===== src/rtl/keypad_scanner_pkg.sv =====
// Shared definitions for the keypad scanner: key codes, the row/column key map
// and the scanner state encoding.
package keypad_scanner_pkg;

   localparam logic [3:0] KEY_A = 4'd10;
   localparam logic [3:0] KEY_B = 4'd11;
   localparam logic [3:0] KEY_C = 4'd12;
   localparam logic [3:0] KEY_D = 4'd13;
   localparam logic [3:0] KEY_E = 4'd14;
   localparam logic [3:0] KEY_F = 4'd15;

   // Indexed as KEYMAP[row][col]; '*' maps to E and '#' maps to F.
   localparam logic [3:0] KEYMAP [0:3][0:3] = '{
      '{4'd1, 4'd2, 4'd3, KEY_A},
      '{4'd4, 4'd5, 4'd6, KEY_B},
      '{4'd7, 4'd8, 4'd9, KEY_C},
      '{KEY_E, 4'd0, KEY_F, KEY_D}
   };

   typedef enum logic [1:0] {
      SCAN     = 2'd0,
      DEBOUNCE = 2'd1,
      RELEASE  = 2'd2
   } state_e;

endpackage


===== src/rtl/keypad_scanner_sync2.sv =====
// Generic two-flop synchroniser for signals arriving asynchronously to clk.
// RST_VAL sets the idle level the flops hold while in reset.
module keypad_scanner_sync2 #(
   parameter int             W       = 1,
   parameter logic [W-1:0]   RST_VAL = '0
) (
   input  logic         clk,
   input  logic         rstn,
   input  logic [W-1:0] d,
   output logic [W-1:0] q
);

   logic [W-1:0] meta_q;
   logic [W-1:0] sync_q;

   always_ff @(posedge clk or negedge rstn) begin
      if (!rstn) begin
         meta_q <= RST_VAL;
         sync_q <= RST_VAL;
      end else begin
         meta_q <= d;
         sync_q <= meta_q;
      end
   end

   assign q = sync_q;

endmodule


===== src/rtl/keypad_scanner.sv =====
// 4x4 matrix keypad scanner: rotates one active-low column per dwell, debounces
// a single-key press and its release, and emits one Value_en pulse per press.
module keypad_scanner
   import keypad_scanner_pkg::*;
#(
   parameter int SCAN_DIV       = 1000,
   parameter int DEBOUNCE_TICKS = 20
) (
   input  logic       clk,
   input  logic       rstn,
   input  logic [3:0] row_in,
   output logic [3:0] col_out,
   output logic       Value_en,
   output logic [3:0] KEY_Value,
   output logic       key_held
);

   localparam int DIV_W = $clog2(SCAN_DIV);
   localparam int CNT_W = $clog2(DEBOUNCE_TICKS + 1);

   logic [3:0]       rs;
   logic [DIV_W-1:0] div_q, div_d;
   state_e           state_q, state_d;
   logic [1:0]       col_q, col_d;
   logic [1:0]       row_q, row_d;
   logic [CNT_W-1:0] cnt_q, cnt_d;
   logic             value_en_q, value_en_d;
   logic [3:0]       key_q, key_d;
   logic             held_q, held_d;

   logic             tick;
   logic             sample_valid;
   logic [1:0]       sample_row;
   logic             match;
   logic             all_up;
   logic [CNT_W-1:0] cnt_inc;
   logic             capture, accept, rotate, released;

   keypad_scanner_sync2 #(.W(4), .RST_VAL(4'b1111)) u_row_sync (
      .clk  (clk),
      .rstn (rstn),
      .d    (row_in),
      .q    (rs)
   );

   assign tick         = (div_q == DIV_W'(SCAN_DIV - 1));
   assign sample_valid = $onehot(~rs);
   assign match        = sample_valid && (sample_row == row_q);
   assign all_up       = (rs == 4'b1111);
   assign cnt_inc      = cnt_q + 1'b1;

   always_comb begin
      sample_row = 2'd0;
      for (int i = 0; i < 4; i++) begin
         if (!rs[i]) sample_row = 2'(i);
      end
   end

   always_ff @(posedge clk or negedge rstn) begin
      if (!rstn) begin
         div_q      <= '0;
         state_q    <= SCAN;
         col_q      <= 2'd0;
         row_q      <= 2'd0;
         cnt_q      <= '0;
         value_en_q <= 1'b0;
         key_q      <= 4'd0;
         held_q     <= 1'b0;
      end else begin
         div_q      <= div_d;
         state_q    <= state_d;
         col_q      <= col_d;
         row_q      <= row_d;
         cnt_q      <= cnt_d;
         value_en_q <= value_en_d;
         key_q      <= key_d;
         held_q     <= held_d;
      end
   end

   // Next-state: the column only rotates on ticks that leave or stay in SCAN.
   always_comb begin
      state_d  = state_q;
      capture  = 1'b0;
      accept   = 1'b0;
      rotate   = 1'b0;
      released = 1'b0;
      if (tick) begin
         unique case (state_q)
            SCAN: begin
               if (sample_valid) begin
                  capture = 1'b1;
                  if (DEBOUNCE_TICKS == 1) begin
                     accept  = 1'b1;
                     state_d = RELEASE;
                  end else begin
                     state_d = DEBOUNCE;
                  end
               end else begin
                  rotate = 1'b1;
               end
            end
            DEBOUNCE: begin
               if (!match) begin
                  rotate  = 1'b1;
                  state_d = SCAN;
               end else if (cnt_inc == CNT_W'(DEBOUNCE_TICKS)) begin
                  accept  = 1'b1;
                  state_d = RELEASE;
               end
            end
            RELEASE: begin
               if (all_up && (cnt_inc == CNT_W'(DEBOUNCE_TICKS))) begin
                  released = 1'b1;
                  rotate   = 1'b1;
                  state_d  = SCAN;
               end
            end
            default: state_d = SCAN;
         endcase
      end
   end

   always_comb begin
      div_d      = tick ? '0 : div_q + 1'b1;
      col_d      = rotate ? col_q + 2'd1 : col_q;
      row_d      = capture ? sample_row : row_q;
      cnt_d      = cnt_q;
      if (tick) begin
         unique case (state_q)
            SCAN:     cnt_d = capture ? CNT_W'(1) : '0;
            DEBOUNCE: cnt_d = match ? cnt_inc : '0;
            RELEASE:  cnt_d = all_up ? cnt_inc : '0;
            default:  cnt_d = '0;
         endcase
      end
      if (accept || released) cnt_d = '0;
      value_en_d = accept;
      key_d      = accept ? KEYMAP[sample_row][col_q] : key_q;
      held_d     = accept ? 1'b1 : (released ? 1'b0 : held_q);
   end

   assign col_out   = ~(4'b0001 << col_q);
   assign Value_en  = value_en_q;
   assign KEY_Value = key_q;
   assign key_held  = held_q;

endmodule


===== config.mk =====
export PLATFORM = asap7
export DESIGN_NAME = keypad_scanner
export DESIGN_NICKNAME = d
export VERILOG_FILES = /design/src/rtl/keypad_scanner_pkg.sv /design/src/rtl/keypad_scanner_sync2.sv /design/src/rtl/keypad_scanner.sv
export SDC_FILE = /design/constraint.sdc
export NUM_CORES = 1
export LEC_CHECK = 0
export BUFFER_PORTS_ARGS = -buffer_cell BUFx2_ASAP7_75t_R
export CAP_MARGIN = 30
export CORE_UTILIZATION = 64
export CORNER = TC
export CTS_CLUSTER_DIAMETER = 15
export DETAILED_ROUTE_END_ITERATION = 16
export HOLD_SLACK_MARGIN = 8.0
export PLACE_DENSITY_LB_ADDON = 0.08
export SLEW_MARGIN = 15
export SYNTH_ARGS = -nofsm -noshare
export SYNTH_HDL_FRONTEND = slang
export SYNTH_SLANG_ARGS = --single-unit

===== constraint.sdc =====
# times in ps, capacitances in fF
create_clock -name clk -period 829 [get_ports clk]
set_input_delay 41.45 -clock clk [delete_from_list [all_inputs] [get_ports clk]]
set_output_delay 41.45 -clock clk [all_outputs]
set_load 0.5 [all_outputs]

# == After elaboration in Yosys (flattened, before gate mapping) ==
# Index checks and enable logic that the tools add are counted.
# W data, S select, Z words.
# classes
magnitude_cmp,2
muxes,37
n_shift,1
n_eq_ne,10
reduce_logical,7
n_bitwise,4
n_addsub,6
# op_table
op,count
$bmux W16 S2,1
$mux W16,2
$mux W5,4
$mux W1,17
$pmux W5 S3,1
$mux W2,6
$add A10 B1 Y10 const B,1
$eq A10 B10 Y1 const B,1
$mux W10,1
$bmux W4 S2,1
$mux W4,2
$not A4 Y4,2
$ge A3 B3 Y1 const B,2
$not A2 Y3,2
$pmux W2 S3,1
$add A5 B1 Y5 const B,1
$eq A5 B5 Y1 const B,1
$add A1 B1 Y2,2
$eq A4 B4 Y1 const B,1
$ne A2 B2 Y1 const B,2
$reduce_and A4 Y1,1
$reduce_bool A2 Y1,2
$shl A1 B2 Y4 const A,1
$add A2 B2 Y3,1
10 further kinds,11
# totals
in_bits,6
reg_bits,35

# == Depth between registers and ports, before layout ==
# Gate-level depths: netlist of the first run.
# depth
word_depth,11
mapped_depth,7

# == Cells and area by module ==
# Synthesis of the first run repeated with hierarchy kept, for this count alone.
# unflattened
cells_unflattened,198
area_unflattened_um2,28.489
# modules_own_cells
mod,area_each_um2,cells_per_inst,n_inst
keypad_scanner,24.830,181,1
keypad_scanner_sync2,3.660,17,1

# == Worst setup path after synthesis of the first run ==
# No wires, ideal clock.
# synth_path
path_kind,flip-flop to flip-flop
start,register div_q[0]
end,register key_q[1] (netlist: KEY_Value[1])
path_stages_with_launch,7
arrival_time_ps,302.3
synth_period_minus_slack_ps,321.2
setup_slack_ps,507.8
t_required_ps,810.1
path_cell_list,DFFASRHQNx1 OR3x2 OR5x1 OR4x1 OR2x4 NOR2x1 OA21x2
# synth_between
elab_chain_cells,2
# synth_lines
item,line_no,rtl
start: declaration,keypad_scanner.sv:22,"logic [DIV_W-1:0] div_q, div_d;"
start signal: assignment,keypad_scanner.sv:70,div_q <= div_d;
$eq A10 B10 Y1,keypad_scanner.sv:46,assign tick = (div_q == DIV_W'(SCAN_DIV - 1));
$mux W1,keypad_scanner.sv:88,if (tick) begin
end signal: assignment,keypad_scanner.sv:76,key_q <= key_d;
end: declaration,keypad_scanner.sv:28,"logic [3:0] key_q, key_d;"
# Every way passes these cells.
# A chain may end at the register's enable or synchronous reset.

# == Final worst setup path of the first run ==
# layout_path
start,register u_row_sync.sync_q[3] (netlist: u_row_sync.q[3])
end,register cnt_q[2]
# layout_between
elab_chain_cells,10
# layout_lines
item,line_no,rtl
start: declaration,keypad_scanner_sync2.sv:14,logic [W-1:0] sync_q;
start signal: assignment,keypad_scanner_sync2.sv:22,sync_q <= meta_q;
$not A4 Y4,keypad_scanner.sv:47,assign sample_valid = $onehot(~rs);
$add A1 B1 Y2 (not written as such),keypad_scanner.sv:47,
$add A2 B2 Y3 (not written as such),keypad_scanner.sv:47,
$eq A3 B1 Y1,keypad_scanner.sv:47,
$logic_and A1 B1 Y1,keypad_scanner.sv:48,assign match = sample_valid && (sample_row == row_q);
$mux W1,keypad_scanner.sv:104,if (!match) begin
$mux W1,keypad_scanner.sv:89,unique case (state_q)
$mux W1,keypad_scanner.sv:88,
$logic_or A1 B1 Y1,keypad_scanner.sv:137,if (accept || released) cnt_d = '0;
$mux W5 or $reduce_bool A2 Y1 (tied branches),--,
end signal: assignment,keypad_scanner.sv:74,cnt_q <= cnt_d;
end: declaration,keypad_scanner.sv:26,"logic [CNT_W-1:0] cnt_q, cnt_d;"
# Parallel ways exist; a longest one is shown, timed or not. The select of a mux whose other input is x is not followed.

==> results.md, run 1 <==
- Final-stage net count: approximately 260
- Buffers and inverters on the worst path: 1
- Clock slew at the register clock pins of the worst setup and hold paths: about 36 ps
- Most used cell along the critical path: AO21x1_ASAP7_75t_R
- Required time at the worst-slack endpoint: between 800 and 900 ps
- Htree depth: 2
- Fraction of final layout cells sized beyond drive strength 1: 28.0%
- Starting density of the core: 66.0%
- Total die area: 74.1 um^2
- Critical path capture point type: flop
- GPL Wtd Cong: between 0.5 and 0.6
- Wirelength per Cell: 1.41 um
- Number of max-cap violations: 0
- Placed Area: between 30 and 40 um^2
- HPWL reported at the end of detailed placement: approximately 320 um
- Placeable core area: between 40 and 50 um^2
- Element type at the critical path start: flop
- M2 wire length: 155 um
- Mapped Avg Cell Area: 0.143 um^2
- Worst endpoint data arrival time: 383 ps
- Initial DRC Count: 29
- Count of vias placed by the detailed router: between 1500 and 2000
- Clock net sink count: 35
- Total power of the final layout: ~0.068 mW
- Aggregate negative setup slack: 0 ps
- Clock latency reported for the late side of the worst-skew pair: around 54 ps
- CP startpoint: u_row_sync.q[3]$_DFF_PN1_
- Total number of yosys warnings: 1
- Relative area change from synthesis to final layout: 17.4%
- Die width: approximately 8.6 um
- Total length of routed M3 wires: approximately 230 um
- Maximum clock frequency: approximately 2.9 GHz
- Leakage component of the power: ~24 nW
- # Post-CTS Setup Buffers: 0
- Antenna Violating Nets Remaining: 0
- Final worst path period share: between 40% and 50%
- Max IR drop VDD: between 0.6 and 0.7 mV
- Delay of the slowest cell on the worst path: about 100 ps
- Vias in the first global route: around 1700
- Worst Tran Pin Value: about 170 ps
- Antenna Diode Count: 0
- Fill cell total of the finished layout: about 200
- Unrepaired setup endpoints after global routing: false
- Die height: 8.61 um
- CP max FO: 13
- Gate count of the mapped netlist: between 150 and 200
- CTS buffer count: 5
- Mean number of vias per cell: approximately 6.4
- Gr usage total: 7.59%
- Post-layout worst setup margin: between 400 and 500 ps
- Count of pins over their slew limit: 0
- Cell variety after synth: 31
- Number of storage elements in the synthesis netlist: 35
- Total gr overflow: 0
- Cell Rows: 24
- Worst Path Class, Setup: flop to flop
- Worst-case setup slack after placement: approximately 490 ps
- Hold violation total from the final report: 0
- Sequential cell area: between 10 and 15 um^2
- Global-route wire length before repair: around 740 um
- Cell type group with the largest total delay on the critical path: compound AO/OA/AOI/OAI gates
- Number of design rule violations left after detail routing: 0
- Post-layout min period: around 350 ps
- Clock tree from TritonCTS: done
- Maximum buffer depth of the clock tree: 2
- Area of the multi-input gates: around 13 um^2
- Root buffer cell: BUFx2_ASAP7_75t_R
- Relative max-transition margin: 47.3%
- Largest net degree at the start of global routing: 36
- Reg2Reg Launch Point: u_row_sync.q[3]$_DFF_PN1_
- Final WL: between 400 and 500 um
- Number of hold buffers added after cts: 8
- Fraction of the yosys area taken by sequential cells: a little under half
- Port-buffer cells: 15
- Largest clock skew in the final design: just over 5 ps
- Area of all placed cells without fillers: between 30 and 40 um^2
- Slowest cell on the critical path: DFFASRHQNx1_ASAP7_75t_R
- Count of cells resized by post-cts repair: 0
- Tightest Hold Check Type: input port to async pin
- Highest metal layer used by the detailed router: M5
- M4 wire length: 38 um
- Cell breakdown of the critical path: INVx1, OR4x1, OA21x2, AO21x1, AO21x1, OAI22x1
- Power per Cell Area: between 2000 and 2500 nW/um^2
- Cell Area, Synth: between 20 and 30 um^2
- I/O pins: 16
- Final-report setup violation count: 0
- Initial DRT Pass Iterations: 4
- Outcome: complete, no violations
-- synthesized netlist by cell type --
master | count | share of area [%]
TIEHIx1_ASAP7_75t_R | 1 | 0.16
OR3x1_ASAP7_75t_R | 17 | 5.3
INVx1_ASAP7_75t_R | 26 | 4.1
AOI211x1_ASAP7_75t_R | 1 | 0.63
AO22x1_ASAP7_75t_R | 2 | 0.94
AOI21x1_ASAP7_75t_R | 4 | 1.7
DFFASRHQNx1_ASAP7_75t_R | 35 | 47
OR5x1_ASAP7_75t_R | 2 | 0.84
OR2x2_ASAP7_75t_R | 6 | 1.9
OAI22x1_ASAP7_75t_R | 2 | 1.0
NOR2x1_ASAP7_75t_R | 7 | 2.2
BUFx3_ASAP7_75t_R | 1 | 0.31
AO32x1_ASAP7_75t_R | 2 | 0.84
OA211x2_ASAP7_75t_R | 2 | 0.84
AND4x1_ASAP7_75t_R | 2 | 0.73
NAND2x1_ASAP7_75t_R | 12 | 3.8
AND5x1_ASAP7_75t_R | 1 | 0.42
AND2x4_ASAP7_75t_R | 1 | 0.52
OA21x2_ASAP7_75t_R | 11 | 4.0
BUFx2_ASAP7_75t_R | 5 | 1.3
OAI21x1_ASAP7_75t_R | 5 | 2.1
OR4x1_ASAP7_75t_R | 7 | 2.6
OR3x2_ASAP7_75t_R | 2 | 0.73
NOR3x1_ASAP7_75t_R | 1 | 0.57
XNOR2x2_ASAP7_75t_R | 7 | 4.0
AND2x2_ASAP7_75t_R | 7 | 2.2
AND3x1_ASAP7_75t_R | 9 | 2.8
XOR2x2_ASAP7_75t_R | 2 | 1.1
OR4x2_ASAP7_75t_R | 1 | 0.42
OR2x4_ASAP7_75t_R | 1 | 0.42
AO21x1_ASAP7_75t_R | 13 | 4.1
-- path summary, 6_finish.rpt --
kind / cells after the start / slack (ps) / end
worst max-delay path: 6 / 480 / cnt_q[2]$_DFFE_PN0P_
worst min-delay path: 1 / 5 / col_q[1]$_DFFE_PN0P_
worst max register to register: 6 / 480 / cnt_q[2]$_DFFE_PN0P_
worst min register to register: 1 / 45 / u_row_sync.q[0]$_DFF_PN1_
max in group asynchronous: 1 / 737 / u_row_sync.q[1]$_DFF_PN1_
min in group clk: 3 / 15 / u_row_sync.meta_q[0]$_DFF_PN1_
-- metrics by stage --
stage / hold slack [ps] / cells / utilization (%)
6_report: 4.89 / 302 / 77.4
5_1_grt: 8.16 / 302 / 77.4
4_1_cts: 12.6 / 302 / 77.4
3_5_place_dp: 46.9 / 286 / 74.3
3_3_place_gp: 46.7 / 286 / 74.3
2_1_floorplan: 14.8 / 229 / -
-- cell type report --
class / instances / share of cell area (%)
repair buffers: 23 / 5.11
flip-flops and latches: 35 / 40.5
clock inverters: 2 / 0.534
clock buffers: 6 / 1.73
tie cells: 35 / 4.67
well taps: 48 / 4.27
inverters: 26 / 3.47
multi-input cells: 127 / 39.8
-- report_power, final --
group	switching (mW)	total (mW)	internal [mW]	leakage, nW
sequential	0.000823	0.0322	0.0314	5.45
combinational	0.00358	0.00576	0.00217	17.9
clock	0.0178	0.0301	0.0123	0.853
-- layer usage --
metal / vias up / track usage, %
M7: - / 0
M6: 0 / 0
M5: 0 / 2.18
M4: 10 / 2.80
M3: 114 / 15.1
M2: 1068 / 16.9
M1: 743 / -
-- registers in the layout, summed over array words and instances (netlist names) --
signal,cells
state_q,2
KEY_Value,4
col_q,2
u_row_sync.meta_q,4
cnt_q,5
row_q,2
Value_en,1
div_q,10
key_held,1
u_row_sync.q,4
-- cell families (layout without fill, tap and decap cells) --
group | after synthesis | count (layout) | share of synthesized area, %
other | 1 | 35 | 0.157
buffers and inverters | 32 | 57 | 5.69
and+or+nand+nor | 76 | 76 | 25.4
AOI/OAI and AO/OA | 42 | 42 | 16.1
xor gates and xnor gates | 9 | 9 | 5.17
DFF | 35 | 35 | 47.5
-- cells in the final DEF (no fill, tap or decap), types with 9 or more instances in the layout --
cell / netlist / routed
DFFASRHQNx1_ASAP7_75t_R: 35 / 35
TIEHIx1_ASAP7_75t_R: 1 / 35
BUFx2_ASAP7_75t_R: 5 / 28
INVx1_ASAP7_75t_R: 26 / 26
OR3x1_ASAP7_75t_R: 17 / 17
AO21x1_ASAP7_75t_R: 13 / 13
NAND2x1_ASAP7_75t_R: 12 / 12
OA21x2_ASAP7_75t_R: 11 / 11
AND3x1_ASAP7_75t_R: 9 / 9
No activity file was read; power rests on OpenSTA's default activity.
==> run 2: changes to the inputs <==
--- a/config.mk
+++ b/config.mk
@@ -7,7 +7,7 @@
 export LEC_CHECK = 0
 export BUFFER_PORTS_ARGS = -buffer_cell BUFx2_ASAP7_75t_R
 export CAP_MARGIN = 30
-export CORE_UTILIZATION = 64
+export CORE_UTILIZATION = 60
 export CORNER = TC
 export CTS_CLUSTER_DIAMETER = 15
 export DETAILED_ROUTE_END_ITERATION = 16
==> constraint.sdc (replaced) <==
# times in ps, capacitances in fF
create_clock -name clk -period 326 [get_ports clk]
set_input_delay 16.3 -clock clk [delete_from_list [all_inputs] [get_ports clk]]
set_output_delay 16.3 -clock clk [all_outputs]
set_load 0.5 [all_outputs]
==> run 2 against run 1 <==
Compared with the run above: utilization increased by 2.3 points; sequential power increased to 2.5 times the previous value; clock skew increased by 0.42 ps; largest cell class unchanged; hold slack improved by 6.0 ps; critical endpoint is now KEY_Value[1]$_DFFE_PN0P_; first-iteration DRC count increased by 62%; worst setup slack got worse by 470 ps.
==> results.md, run 2 (synthesis results as in run 1) <==
- Max FFs per register: 10
- CTS buffer count: 5
- Critical path capture point type: flop
- Largest net degree at the start of global routing: 28
- Leading cell types in the layout, fill and taps excluded: BUFx2_ASAP7_75t_R (40), DFFASRHQNx1_ASAP7_75t_R (35), TIEHIx1_ASAP7_75t_R (35), INVx1_ASAP7_75t_R (26), OR3x1_ASAP7_75t_R (17)
- Hold violation total from the final report: 0
- Number of design rule violations left after detail routing: 0
- Final worst path period share: 96.6%
- Count of vias placed by the detailed router: roughly 2000
- Root buffer cell: BUFx2_ASAP7_75t_R
- Clock net sink count: 35
- Die height: 8.82 um
- Worst-case setup slack after placement: around 16 ps
- Count of pins over their slew limit: 0
- Port-buffer cells: 15
- Final WL: around 490 um
- Max IR drop VDD: 1.31 mV
- Reg with most FFs: div_q
- Maximum clock frequency: 3.18 GHz
- I/O pins: 16
- Antenna Violating Nets Remaining: 0
- Cell Rows: 24
- Placed Area: 32.7 um^2
- Most frequent standard cell in the layout excluding fill and tap cells: BUFx2_ASAP7_75t_R
- Largest registers in the final layout: div_q (10), cnt_q (5)
- Relative area change from synthesis to final layout: 24.9%
- Post-layout worst setup margin: 11.2 ps
- Htree depth: 2
- Element type at the critical path start: flop
- Relative max-transition margin: a little under two thirds
- Worst Tran Pin Value: about 120 ps
- Mean number of vias per cell: 6.19
- Count of cells resized by post-cts repair: 0
- CP max FO: 5
- Power per Cell Area: ~5100 nW/um^2
- Global-route wire length before repair: about 830 um
- Area of all placed cells without fillers: about 35 um^2
- Number of max-cap violations: 0
- HPWL reported at the end of detailed placement: 333 um
- Unrepaired setup endpoints after global routing: false
- Placeable core area: ~44 um^2
- Final-stage net count: roughly 290
- Initial DRC Count: 47
- Total die area: approximately 78 um^2
- Antenna Diode Count: 0
- Outcome: complete, no violations
- Final-report setup violation count: 0
- Leakage component of the power: between 20 and 30 nW
- Worst Path Class, Setup: flop to flop
- Gr usage total: 8.26%
- Initial DRT Pass Iterations: 4
- Die width: 8.82 um
- Total gr overflow: 0
- Clock tree from TritonCTS: done
- Required time at the worst-slack endpoint: approximately 360 ps
- Starting density of the core: ~64%
- Fill cell total of the finished layout: around 200
- Wirelength per Cell: about 1.5 um
- Largest clock skew in the final design: between 5 and 6 ps
- Post-layout min period: around 310 ps
- Tightest Hold Check Type: input port to async pin
- Maximum buffer depth of the clock tree: 2
- GPL Wtd Cong: roughly 0.50
- Vias in the first global route: about 1900
- Worst endpoint data arrival time: ~350 ps
- Clock slew at the register clock pins of the worst setup and hold paths: approximately 37 ps
- Clock latency reported for the late side of the worst-skew pair: 54 ps
- Aggregate negative setup slack: 0 ps
- Fraction of final layout cells sized beyond drive strength 1: 34.6%
[run 2: cell count changes in the layout (fill, tap and decap cells not counted), sizes merged]
| cell | before | now |
|---|---|---|
| BUF | 29 | 55 |
[run 2: stage by stage]
stage,instances,hold WS (ps),power (mW),util (%)
after floorplan,229,-10.4,0.0936,-
after global placement,300,21.6,0.0986,74.7
after detailed placement,300,21.8,0.0988,74.7
after CTS,328,9.55,0.177,79.8
after global routing,328,9.81,0.182,79.8
final,328,10.9,0.177,79.8
[run 2: routing by layer]
metal	vias to the layer above	global-route usage, %	routed length, um
M1	795	-	-
M2	1122	17.1	173
M3	99	17.6	261
M4	14	2.82	42
M5	0	2.62	12
M6	0	0	0
M7	-	0	0
[run 2: path summary, 6_finish.rpt]
kind                                                      from                             end  slack (ps)  cells after the start
worst min register to register  u_row_sync.meta_q[2]$_DFF_PN1_       u_row_sync.q[2]$_DFF_PN1_          45                      1
max in group asynchronous                                 rstn              div_q[0]$_DFF_PN0_         222                      5
min in group clk                                     row_in[2]  u_row_sync.meta_q[2]$_DFF_PN1_          24                      5
worst max-delay path                        div_q[1]$_DFF_PN0_        KEY_Value[1]$_DFFE_PN0P_          11                      6
worst min-delay path                                      rstn       u_row_sync.q[1]$_DFF_PN1_          11                      4
worst max register to register              div_q[1]$_DFF_PN0_        KEY_Value[1]$_DFFE_PN0P_          11                      6
[run 2: area by class of cell]
type	count	area, um^2	share of cell area (%)
clock buffer	6	0.569	1.63
clock inverter	2	0.175	0.501
inverter	26	1.14	3.26
multi-input combinational	127	13.0	37.4
sequential	35	13.3	38.0
tap	48	1.40	4.01
tie	35	1.53	4.39
timing repair buffer	49	3.78	10.8
[run 2: power breakdown]
part	total [mW]	leakage, nW	internal, mW	switching (mW)
Combinational	0.0192	21.2	0.00821	0.0110
Clock	0.0769	0.853	0.0314	0.0455
Sequential	0.0812	5.45	0.0799	0.00136
Total	0.177	27.5	0.119	0.0578
[run 2: repair_timing]
action / CTS / global route
endpoints found under the hold margin: 31 / 0
hold buffers: 20 / 0
setup endpoints to repair: 0 / 0
setup buffers: 0 / 0
[run 2: worst max-delay path, cell delays in order, from the launching register on]
cell                     delay (ps)
DFFASRHQNx1_ASAP7_75t_R          67
OR3x2_ASAP7_75t_R                46
OR5x1_ASAP7_75t_R                48
OR4x1_ASAP7_75t_R                52
OR2x4_ASAP7_75t_R                42
NOR2x1_ASAP7_75t_R               18
OA21x2_ASAP7_75t_R               25
==> run 3: changes to the inputs <==
==> constraint.sdc (replaced) <==
# times in ps, capacitances in fF
create_clock -name clk -period 310 [get_ports clk]
set_input_delay 15.5 -clock clk [delete_from_list [all_inputs] [get_ports clk]]
set_output_delay 15.5 -clock clk [all_outputs]
set_load 0.5 [all_outputs]
==> run 3 against run 2 <==
Compared with the run above: maximum frequency up 3.7%; critical path type unchanged; routed wire length up 6.7%; sequential power up 4.9%; critical path depth up 1; first-iteration DRC count down 49%; total power up 8.4%; clock power up 13%; count of clock-buffer cells in the layout up 1; global-route usage up 0.65 points; die area unchanged.
==> results.md, run 3 (synthesis results as in run 1) <==
- Internal reg-to-reg setup slack: ~6.6 ps
- Number of design rule violations left after detail routing: 0
- M4 wire length: 46 um
- Leading cell types in the layout, fill and taps excluded: BUFx2_ASAP7_75t_R (36), DFFASRHQNx1_ASAP7_75t_R (35), TIEHIx1_ASAP7_75t_R (35), INVx1_ASAP7_75t_R (26), BUFx3_ASAP7_75t_R (22)
- Final-stage net count: approximately 290
- Outcome: complete, no violations
- Largest clock skew in the final design: 5.88 ps
- Clock net sink count: 35
- Antenna Violating Nets Remaining: 0
- Maximum buffer depth of the clock tree: 2
- Cell type group with the largest total delay on the critical path: simple AND/OR/NAND/NOR gates
- Placed Instances: roughly 300
- Number of max-cap violations: 0
- Relative max-transition margin: about 60%
- Largest registers in the final layout: div_q (10), cnt_q (5)
- Die width: ~9 um
- Tightest Hold Check Type: input port to flop
- Placeable core area: roughly 44 um^2
- HPWL reported at the end of detailed placement: ~360 um
- Initial DRT Pass Iterations: 2
- Die height: 8.82 um
- Clock latency reported for the late side of the worst-skew pair: between 50 and 60 ps
- Placed Area: 32.8 um^2
- Post-layout min period: ~300 ps
- Worst Hold Launch: row_in[2]
- R2R cell count: 7
- Delay of the slowest cell on the worst path: roughly 71 ps
- CP max FO: 4
- Power per Cell Area: ~5400 nW/um^2
- Antenna Diode Count: 0
- CP startpoint: div_q[1]$_DFF_PN0_
- Max IR drop VDD: roughly 2.0 mV
- Maximum clock frequency: 3.30 GHz
- Required time at the worst-slack endpoint: between 300 and 400 ps
- Total gr overflow: 0
- Total die area: between 70 and 80 um^2
- Clock tree from TritonCTS: done
- Count of vias placed by the detailed router: 2098
- M2 wire length: 172 um
- Final WL: approximately 520 um
- Highest metal layer used by the detailed router: M5
- Relative area change from synthesis to final layout: 26.8%
- Global-route wire length before repair: 888 um
- Area of all placed cells without fillers: 35.4 um^2
- Final worst path period share: a little over nine tenths
- Count of pins over their slew limit: 0
- Gr usage total: ~9%
- Cell breakdown of the critical path: BUFx3, OR4x2, OR3x1, OR3x1, OR2x2, XNOR2x2, AND2x2
- Slowest cell on the critical path: DFFASRHQNx1_ASAP7_75t_R
- Cell Rows: 24
- Root buffer cell: BUFx2_ASAP7_75t_R
- Critical path capture point type: flop
- Total length of routed M3 wires: 294 um
- Largest net degree at the start of global routing: 28
- Leakage component of the power: just under 30 nW
- Clock slew at the register clock pins of the worst setup and hold paths: 33 ps
- Unrepaired setup endpoints after global routing: false
- Post-layout worst setup margin: between 6 and 7 ps
- RR Endpoint: div_q[9]$_DFF_PN0_
- Worst-case setup slack after placement: about 1.2 ps
- Starting density of the core: between 60 and 70%
- Worst Tran Pin Value: around 120 ps
- Element type at the critical path start: flop
- Port-buffer cells: 15
- Final-report setup violation count: 0
- Htree depth: 2
- Worst endpoint data arrival time: roughly 340 ps
- Max FFs per register: 10
- Buffers and inverters on the worst path: 1
- Initial DRC Count: 24
- Fill cell total of the finished layout: just under 200
- Number of cells on the worst hold path: 4
- Total power of the final layout: 0.192 mW
- Fraction of final layout cells sized beyond drive strength 1: 35.9%
- Aggregate negative setup slack: 0 ps
- Most frequent standard cell in the layout excluding fill and tap cells: BUFx2_ASAP7_75t_R
- Non-filler instance count after layout: between 300 and 400
- Mean number of vias per cell: 6.32
- Reg with most FFs: div_q
- Worst Path Class, Setup: flop to flop
- Most used cell along the critical path: OR3x1_ASAP7_75t_R
- Endpoint of the worst hold-timing path: u_row_sync.meta_q[2]$_DFF_PN1_
- Vias in the first global route: between 1500 and 2000
- I/O pins: 16
- Wirelength per Cell: around 1.6 um
- Reg2Reg Launch Point: div_q[1]$_DFF_PN0_
- GPL Wtd Cong: about 0.55
- CTS buffer count: 5
- Hold violation total from the final report: 0
-- run 3: changes by cell type in the layout (fill, tap and decap cells not counted) --
cell	change
BUFx8_ASAP7_75t_R	+1
BUFx2_ASAP7_75t_R	-4
NOR2x1_ASAP7_75t_R	-1
INVx3_ASAP7_75t_R	+1
NOR2x2_ASAP7_75t_R	+1
BUFx3_ASAP7_75t_R	+8
INVx4_ASAP7_75t_R	-2
-- run 3: how the worst max path moves through the flow --
stage | to | depth (start not counted)
floorplan | row_q[1]$_DFFE_PN0P_ | 6
global placement | div_q[9]$_DFF_PN0_ | 7
detailed placement | row_q[1]$_DFFE_PN0P_ | 6
CTS | row_q[1]$_DFFE_PN0P_ | 6
global route | div_q[9]$_DFF_PN0_ | 7
finish | div_q[9]$_DFF_PN0_ | 7
-- run 3: per-stage QoR --
stage | utilization, % | hold WS (ps)
2_1_floorplan | - | -11.2
3_3_place_gp | 75.1 | 21.0
3_5_place_dp | 75.1 | 21.0
4_1_cts | 80.4 | 8.96
5_1_grt | 81.0 | 8.25
6_report | 81.0 | 12.0
-- run 3: final cells by class --
class	count	area [um^2]	area share, %
sequential	35	13.3	37.4
timing repair buffer	53	4.18	11.8
inverter	26	1.14	3.21
clock buffer	7	0.744	2.10
tap	48	1.40	3.95
clock inverter	1	0.0729	0.206
tie	35	1.53	4.32
multi-input combinational	127	13.1	37.0
-- run 3: worst min-delay path: cells and delay by family --
kind     cells  cell delay (ps)
buf+inv      4               67
-- run 3: routing by layer --
layer | track usage [%] | vias to the layer above
M1 | - | 803
M2 | 18.2 | 1156
M3 | 20.2 | 128
M4 | 2.61 | 11
M5 | 1.89 | 0
M6 | 0 | 0
M7 | 0 | -
-- run 3: where the power goes --
part / switching (mW) / internal (mW) / total [mW]
registers: 0.00113 / 0.0841 / 0.0852
logic: 0.0120 / 0.00824 / 0.0202
clock network: 0.0449 / 0.0420 / 0.0868
total: 0.0580 / 0.134 / 0.192
-- run 3: timing repair --
| action | 4_1_cts | 5_1_grt |
|---|---|---|
| setup buffers | 4 | 3 |
| pin swaps | 4 | 3 |
| endpoints found under the hold margin | 31 | 0 |
| gates cloned | 0 | 0 |
| gates resized for setup | 0 | 0 |
| setup endpoints to repair | 5 | 5 |
| hold buffers | 16 | 0 |
